<file path="src/rtl/id_operand_stage.sv">
// Decode-to-execute operand stage: forwarding resolution,
// load-use hazard stall and the ID/EX valid/ready register.
module id_operand_stage #(
  parameter int XLEN     = 32,
  parameter int AW       = 5,
  parameter int NFWD     = 2,
  parameter int LOAD_LAT = 1
) (
  input  logic               clk,
  input  logic               rst,
  input  logic               in_valid,
  output logic               in_ready,
  input  logic               re1,
  input  logic               re2,
  input  logic [AW-1:0]      reg_addr1,
  input  logic [AW-1:0]      reg_addr2,
  input  logic [XLEN-1:0]    reg_data1,
  input  logic [XLEN-1:0]    reg_data2,
  input  logic [XLEN-1:0]    imm,
  input  logic [AW-1:0]      waddr,
  input  logic               we,
  input  logic [NFWD-1:0]    fwd_we,
  input  logic [NFWD*AW-1:0] fwd_waddr,
  input  logic [NFWD*XLEN-1:0] fwd_wdata,
  input  logic [NFWD-1:0]    fwd_is_load,
  input  logic               flush,
  input  logic               ex_ready,
  output logic               ex_valid,
  output logic [XLEN-1:0]    ex_opv1,
  output logic [XLEN-1:0]    ex_opv2,
  output logic [AW-1:0]      ex_waddr,
  output logic               ex_we,
  output logic [31:0]        stall_cycles
);

  typedef enum logic {RUN, STALL} state_e;

  typedef struct packed {
    logic            hz;
    logic [XLEN-1:0] val;
  } opnd_t;

  localparam logic [3:0] CNT_INIT = 4'(LOAD_LAT - 1);

  state_e          state_q, state_d;
  logic [3:0]      cnt_q, cnt_d;
  logic            ex_valid_q;
  logic [XLEN-1:0] opv1_q, opv2_q;
  logic [AW-1:0]   waddr_q;
  logic            we_q;
  logic [31:0]     stall_q;

  opnd_t src1, src2;
  logic  hazard;
  logic  load;
  logic  accept;
  logic  stall_inc;

  // First matching port wins; a load there blocks lower ports.
  function automatic opnd_t resolve(
    input logic               re,
    input logic [AW-1:0]      addr,
    input logic [XLEN-1:0]    rdata,
    input logic [XLEN-1:0]    dflt,
    input logic [NFWD-1:0]    f_we,
    input logic [NFWD*AW-1:0] f_addr,
    input logic [NFWD*XLEN-1:0] f_data,
    input logic [NFWD-1:0]    f_ld
  );
    opnd_t r;
    logic  hit;
    r.hz  = 1'b0;
    r.val = dflt;
    hit   = 1'b0;
    if (re) begin
      r.val = '0;
      if (addr != '0) begin
        r.val = rdata;
        for (int i = 0; i < NFWD; i++) begin
          if (!hit && f_we[i] &&
              f_addr[i*AW +: AW] == addr) begin
            hit = 1'b1;
            if (f_ld[i]) r.hz = 1'b1;
            else r.val = f_data[i*XLEN +: XLEN];
          end
        end
      end
    end
    return r;
  endfunction

  // Operand resolution and handshake qualifiers.
  always_comb begin
    src1 = resolve(re1, reg_addr1, reg_data1, '0,
                   fwd_we, fwd_waddr, fwd_wdata,
                   fwd_is_load);
    src2 = resolve(re2, reg_addr2, reg_data2, imm,
                   fwd_we, fwd_waddr, fwd_wdata,
                   fwd_is_load);
    hazard   = src1.hz | src2.hz;
    load     = !ex_valid_q || ex_ready;
    in_ready = flush ||
               (state_q == RUN && !hazard && load);
    accept   = in_valid && in_ready && !flush;
    stall_inc = !flush &&
                (state_q == STALL ||
                 (in_valid && hazard));
  end

  // Hazard FSM next state; frozen while EX back-pressures.
  always_comb begin
    state_d = state_q;
    cnt_d   = cnt_q;
    if (flush) begin
      state_d = RUN;
      cnt_d   = '0;
    end else if (load) begin
      unique case (state_q)
        RUN: begin
          if (in_valid && hazard) begin
            state_d = STALL;
            cnt_d   = CNT_INIT;
          end
        end
        STALL: begin
          if (cnt_q == '0) state_d = RUN;
          else cnt_d = cnt_q - 4'd1;
        end
        default: state_d = RUN;
      endcase
    end
  end

  // FSM state and bubble counter registers.
  always_ff @(posedge clk) begin
    if (rst) begin
      state_q <= RUN;
      cnt_q   <= '0;
    end else begin
      state_q <= state_d;
      cnt_q   <= cnt_d;
    end
  end

  // ID/EX register: capture, bubble or hold.
  always_ff @(posedge clk) begin
    if (rst) begin
      ex_valid_q <= 1'b0;
      opv1_q     <= '0;
      opv2_q     <= '0;
      waddr_q    <= '0;
      we_q       <= 1'b0;
    end else if (flush) begin
      ex_valid_q <= 1'b0;
    end else if (accept) begin
      ex_valid_q <= 1'b1;
      opv1_q     <= src1.val;
      opv2_q     <= src2.val;
      waddr_q    <= waddr;
      we_q       <= we;
    end else if (load) begin
      ex_valid_q <= 1'b0;
    end
  end

  // Saturating hazard-stall cycle counter.
  always_ff @(posedge clk) begin
    if (rst) begin
      stall_q <= '0;
    end else if (stall_inc && stall_q != '1) begin
      stall_q <= stall_q + 32'd1;
    end
  end

  assign ex_valid     = ex_valid_q;
  assign ex_opv1      = opv1_q;
  assign ex_opv2      = opv2_q;
  assign ex_waddr     = waddr_q;
  assign ex_we        = we_q;
  assign stall_cycles = stall_q;

endmodule
</file>
<file path="config.mk">
export PLATFORM = asap7
export DESIGN_NAME = id_operand_stage
export DESIGN_NICKNAME = d
export VERILOG_FILES = /design/src/rtl/id_operand_stage.sv
export SDC_FILE = /design/constraint.sdc
export NUM_CORES = 1
export LEC_CHECK = 0
export BUFFER_PORTS_ARGS = -buffer_cell BUFx2_ASAP7_75t_R
export CAP_MARGIN = 10
export CORE_ASPECT_RATIO = 0.9
export CORE_MARGIN = 1
export CORE_UTILIZATION = 47
export CORNER = BC
export DETAILED_ROUTE_END_ITERATION = 8
export GPL_TIMING_DRIVEN = 0
export PLACE_DENSITY_LB_ADDON = 0.1
export SLEW_MARGIN = 15
export SYNTH_ARGS = -nofsm -noshare
export SYNTH_HDL_FRONTEND = slang
export SYNTH_SLANG_ARGS = --single-unit
</file>
<file path="constraint.sdc">
# times in ps, capacitances in fF
create_clock -name clk -period 290 [get_ports clk]
set_clock_uncertainty 10 [all_clocks]
set_input_delay 29 -clock clk [delete_from_list [all_inputs] [get_ports clk]]
set_output_delay 29 -clock clk [all_outputs]
set_load 0.5 [all_outputs]
</file>
==> impl_results.md, run 1 <==
* RSZ-0062 raised after global routing: true
* Critical Path Max Stage Delay at 46 ps
* Hold Crit Class: in2reg
* DRT antenna net count at 0
* I/O Pins at 301
* Row count at 53
* Multi-input logic area at 66.4 µm²
* Number of global-route vias before repair at 9731
* NumNets Final at 1511
* Ant. Diodes at 0
* Full die area at 302 µm²
* Final Hold Vio Count at 0
* Drt via density at 7.32
* Post-synthesis sequential area ratio at 0.284
* Worst Setup Path Type: reg2reg
* Cell Area, Placed at 136 µm²
* Tcrit/Tclk final at 0.993
* Mapped Nets at 1150
* GR Overflow Total at 0
* Residual DRC count at 0
* Cell mode on critical path: OR5x1
* Crit path capture type: register
* Critical-path maximum fanout at 7
* Final setup fails at 0
* Fmax at 3.47 GHz
* YS warnings at 1
* Largest net degree at the start of global routing at 22
* Num CTS Buffers at 9
* Final Power at 1.30 mW
* Total GRT Usage at 0.126
* Iteration-0 DRC Markers at 271
* Layout cell share with drive strength beyond 1 at 0.478
* Synthesized flop and latch total at 108
* Fillers at 1376
* Clock latency at the later pin of the worst-skew pair at 54 ps
* Pleak at 86.7 nW
* DR WL/cell at 2.27 µm
* Clock slew at reported path FFs at 28 ps
* Power per cell area at 9090 nW/µm²
* Root buf cell: BUFx4
* Crit path launch type: register
* Clk buf depth at 2
* Yosys cell types at 33
* Clk pwr share at 0.295
* WP data arrival at 323 ps
* Worst Path Buf+Inv at 2
* Slew Limit Fails at 0
* Worst Tran Pin Value at 65.5 ps
* Register area at 31.5 µm²
* Status: complete, no violations
* Sw Ratio at 0.304
* H-tree depth at 3
* Largest delay share family, worst path: simple AND/OR/NAND/NOR gates
* Post-route cell area at 143 µm²
* Clk sinks at 108
* Core area at 231 µm²
* Worst R2R Path Depth at 9
* Cells after Synth at 953
* Area grow syn2layout at 28.6%
* Crit. path cell count at 9
* WL final at 3240 µm
* Combinational share of power at 0.248
* Internal power at 0.903 mW
* Cell area after synthesis at 111 µm²
* Die height at 16.6 µm
* Sequential power share at 0.456
* MaxCap Viol Count at 0
* DR pass1 iterations at 4
* Die width at 18.2 µm
* Slowest-stage cell, CP: DFFHQNx2
* Hold Path Depth at 3
* TritonCTS clock tree: done
* Most common cell after layout, fill and taps aside: BUFx2
* Min Tclk post-route at 288 ps
* DP HPWL at 2640 µm
* Initial Util at 0.480
* I/O Buffers at 298
* Slew HR at 0.795
* Most frequent cells in the layout: 419 x BUFx2, 162 x INVx1, 107 x DFFHQNx1
* Critical Path RT at 325 ps
* GP Congestion at 0.585
* First-pass GRT wire length at 4870 µm
* Net Sw Power at 0.395 mW
* Vias at 10400
* Peak VDD IR at 0.00721 V
* Syn Area/Cell at 0.116 µm²
* Crit-path cells: OR5x1 > OR5x1 > BUFx6f > OR5x1 > BUFx3 > OR3x1 > NOR2x1 > AND4x1 > OA21x2
## what timing repair did
| action | in CTS | in global routing |
|---|---|---|
| gates resized for setup | 3 | 1 |
| hold buffers | 43 | 0 |
| pin swaps | 1 | 6 |
| setup buffers | 4 | 5 |
| hold endpoints to repair | 44 | 0 |
| setup endpoints to repair | 30 | 7 |
## synth_stat cells (all sizes together)
| library cell | count | share of area |
|---|---|---|
| OAI22 | 1 | 0.0013 |
| AO31 | 11 | 0.023 |
| AND5 | 1 | 0.0011 |
| OR3 | 56 | 0.044 |
| NAND2 | 72 | 0.057 |
| OAI21 | 2 | 0.0021 |
| OA222 | 1 | 0.0016 |
| AO21 | 40 | 0.032 |
| AND3 | 17 | 0.013 |
| NOR3 | 2 | 0.0029 |
| AO211 | 2 | 0.0042 |
| AO221 | 32 | 0.042 |
| OA31 | 12 | 0.024 |
| OA211 | 74 | 0.078 |
| DFFHQN | 108 | 0.28 |
| OR5 | 10 | 0.011 |
| OR4 | 46 | 0.042 |
| AO22 | 1 | 0.0012 |
| AND4 | 42 | 0.039 |
| OR2 | 16 | 0.013 |
| XOR2 | 3 | 0.0043 |
| AND2 | 8 | 0.0063 |
| OA21 | 40 | 0.037 |
| BUF | 83 | 0.055 |
| NAND3 | 2 | 0.0029 |
| XNOR2 | 14 | 0.020 |
| AOI21 | 37 | 0.039 |
| AOI211 | 10 | 0.016 |
| INV | 162 | 0.064 |
| AOI221 | 3 | 0.0055 |
| NOR2 | 45 | 0.035 |
## registers in the layout (all words and copies together) (netlist names)
name,cells
ex_opv1,32
ex_opv2,32
stall_cycles,32
ex_waddr,5
cnt_q,4
ex_valid,1
ex_we,1
state_q,1
## logic make-up after synthesis
logic type	Yosys count	synth area share
and+or+nand+nor	317	0.267
AOI/OAI and AO/OA	266	0.305
DFF	108	0.284
xor gates and xnor gates	17	0.0248
buffers and inverters	245	0.119
## per-stage QoR
step	hold slack, ps	setup TNS (ps)	instances	utilization	worst slack [ps]
after floorplan	25.3	-49.2	953	-	-7.85
after global placement	26.2	-1693	1357	0.588	-28.3
after detailed placement	26.4	-1711	1357	0.588	-29.3
after CTS	1.36	0	1420	0.616	3.12
after global routing	0.533	-9.13	1425	0.618	-3.11
final	2.68	0	1425	0.618	1.93
## power groups by stage
stage	registers (mW)	logic, mW	clock network [mW]
final	0.592	0.322	0.383
after global routing	0.593	0.336	0.399
after CTS	0.592	0.323	0.386
after detailed placement	0.614	0.309	0
after global placement	0.614	0.308	0
after floorplan	0.614	0.187	0
## routing by layer
metal | routed length (µm) | part of all wire | vias to the layer above | track usage
M5 | 189 | 0.058 | 0 | 0.0481
M3 | 1400 | 0.43 | 813 | 0.229
M4 | 469 | 0.14 | 170 | 0.0571
M2 | 1170 | 0.36 | 5376 | 0.289
M7 | 0 | 0 | - | 0
M6 | 0 | 0 | 0 | 0
M1 | - | - | 4070 | -
## final cells by class
type,count,share of cell area
multi-input combinational,600,0.465
sequential,108,0.221
timing repair buffer,350,0.180
inverter,162,0.0497
buffer,83,0.0433
tap,106,0.0217
clock inverter,6,0.00991
clock buffer,10,0.00950
## worst register-to-register path, delay by kind of cell (launching register included)
kind	cells	stage delay, ps
AOI/OAI and AO/OA	1	16
DFF	1	46
buffers and inverters	2	35
and+or+nand+nor	6	175
## final timing paths
kind	from	endpoint	slack, ps
worst min register to register	stall_cycles[31]	stall_cycles[31]	27
worst max-delay path	stall_cycles[0]	stall_cycles[28]	2
worst min-delay path	imm[26]	ex_opv2[26]	3
worst max register to register	stall_cycles[0]	stall_cycles[28]	2
Power figures use the tool's default switching activity.
==> inputs of run 2 (changes only) <==
GPL_ROUTABILITY_DRIVEN = 0   (was default)
RECOVER_POWER = 100   (was default)
==> run 2 against run 1 <==
Compared with the run above: critical path depth is the same; clock power hardly changed; largest cell class unchanged; global-route usage did not move; wire length about the same; die area unchanged; via count unchanged; sequential power about the same; combinational power hardly changed.
==> impl_results.md, run 2 (synthesis results as in run 1) <==
* Critical-path maximum fanout at 7
* Worst R2R End: stall_cycles[28]
* Critical Path RT at 325 ps
* Crit path capture type: register
* Tcrit/Tclk final at 0.993
* Pre-CTS setup slack at -29.3 ps
* Crit path launch type: register
* Clock latency at the later pin of the worst-skew pair at 54 ps
* Initial Util at 0.480
* Final core occ at 0.617
* Power per cell area at 9100 nW/µm²
* Most frequent cells in the layout: 423 x BUFx2, 162 x INVx1, 107 x DFFHQNx1
* Drt via density at 7.32
* Slew Limit Fails at 0
* Fillers at 1377
* H-tree depth at 3
* WP data arrival at 323 ps
* Post-placement cell count at 1357
* NumNets Final at 1511
* Area grow syn2layout at 28.6%
* Clk sinks at 108
* Fin Setup TNS at 0 ps
* I/O Pins at 301
* Most common cell after layout, fill and taps aside: BUFx2
* Worst Setup SP: stall_cycles[0]
* Final hold slack at 2.67 ps
* TritonCTS clock tree: done
* Hold Path Sink: ex_opv2[26]
* Residual DRC count at 0
* Die height at 16.6 µm
* Final Hold Vio Count at 0
* Peak VDD IR at 0.00721 V
* Worst Setup Path Type: reg2reg
* Worst r2r src: stall_cycles[0]
* Status: complete, no violations
* Hold Crit Class: in2reg
* Num CTS Buffers at 9
* MaxCap Viol Count at 0
* Worst R2R Path Depth at 9
* GR Overflow Total at 0
* Clock slew at reported path FFs at 28 ps
* Final Power at 1.30 mW
* Worst Tran Pin Value at 65.5 ps
* Row count at 53
* Slew HR at 0.795
* Total GRT Usage at 0.126
* Min-delay src: imm[26]
* Iteration-0 DRC Markers at 271
* Number of global-route vias before repair at 9731
* Clk buf depth at 2
* RSZ-0062 raised after global routing: true
* Cell Area, Placed at 136 µm²
* Core area at 231 µm²
* I/O Buffers at 298
* WL final at 3230 µm
* Non-Filler Instances at 1425
* Root buf cell: BUFx4
* Die width at 18.2 µm
* Final worst setup slack at 1.93 ps
* Layout cell share with drive strength beyond 1 at 0.478
* Post-route cell area at 143 µm²
* Hold Path Depth at 3
* Ant. Diodes at 0
* DP HPWL at 2640 µm
* DRT antenna net count at 0
* First-pass GRT wire length at 4870 µm
* Pleak at 86.5 nW
* Vias at 10400
* Full die area at 302 µm²
* DR WL/cell at 2.27 µm
* DR pass1 iterations at 4
* Final setup fails at 0
* Largest net degree at the start of global routing at 22
* R2r setup slk at 2 ps
* Fmax at 3.47 GHz
* Min Tclk post-route at 288 ps
## run 2: cell count changes in the layout (fill, tap and decap cells not counted)
cell / change
BUFx2: +4
BUFx3: -4
## run 2: worst max path at each step
stage	to	slack, ps	cells past startpoint
4_1_cts	stall_cycles[29]	3	9
2_1_floorplan	stall_cycles[29]	-8	9
5_1_grt	stall_cycles[28]	-3	9
6_report	stall_cycles[28]	2	9
3_3_place_gp	stall_cycles[30]	-28	9
3_5_place_dp	stall_cycles[30]	-29	9
## run 2: cell type report
| type | count | area, µm² | area share |
|---|---|---|---|
| plain buffers | 83 | 6.17 | 0.0432 |
| clock buffers | 10 | 1.36 | 0.00951 |
| clock inverters | 6 | 1.41 | 0.00991 |
| inverters | 162 | 7.09 | 0.0497 |
| multi-input cells | 600 | 66.4 | 0.466 |
| flip-flops and latches | 108 | 31.5 | 0.221 |
| well taps | 106 | 3.09 | 0.0217 |
| repair buffers | 350 | 25.6 | 0.179 |
## run 2: worst max-delay path, cell delays in order, from the launching register on
cell,delay [ps]
DFFHQNx2,46
OR5x1,38
OR5x1,36
BUFx6f,17
OR5x1,27
BUFx3,18
OR3x1,25
NOR2x1,22
AND4x1,25
OA21x2,16
## run 2: power breakdown
| group | leakage (nW) | internal [mW] | total, mW | switching [mW] |
|---|---|---|---|---|
| Sequential | 17.7 | 0.586 | 0.592 | 0.00596 |
| Clock | 1.86 | 0.148 | 0.383 | 0.236 |
| Combinational | 66.9 | 0.169 | 0.322 | 0.153 |
## run 2: what timing repair did
item                                   4_1_cts  5_1_grt
endpoints found under the hold margin       44        0
pin swaps                                    1        6
setup buffers                                4        5
setup endpoints to repair                   30        7
gates cloned                                 0        0
hold buffers                                43        0
resized for setup                            3        1
## run 2: layer usage
metal / share of wire / track usage / routed length (µm) / vias up
M5: 0.058 / 0.0481 / 189 / 0
M2: 0.36 / 0.289 / 1170 / 5378
M1: - / - / - / 4070
M3: 0.43 / 0.229 / 1400 / 811
M6: 0 / 0 / 0 / 0
M7: 0 / 0 / 0 / -
M4: 0.15 / 0.0571 / 469 / 170
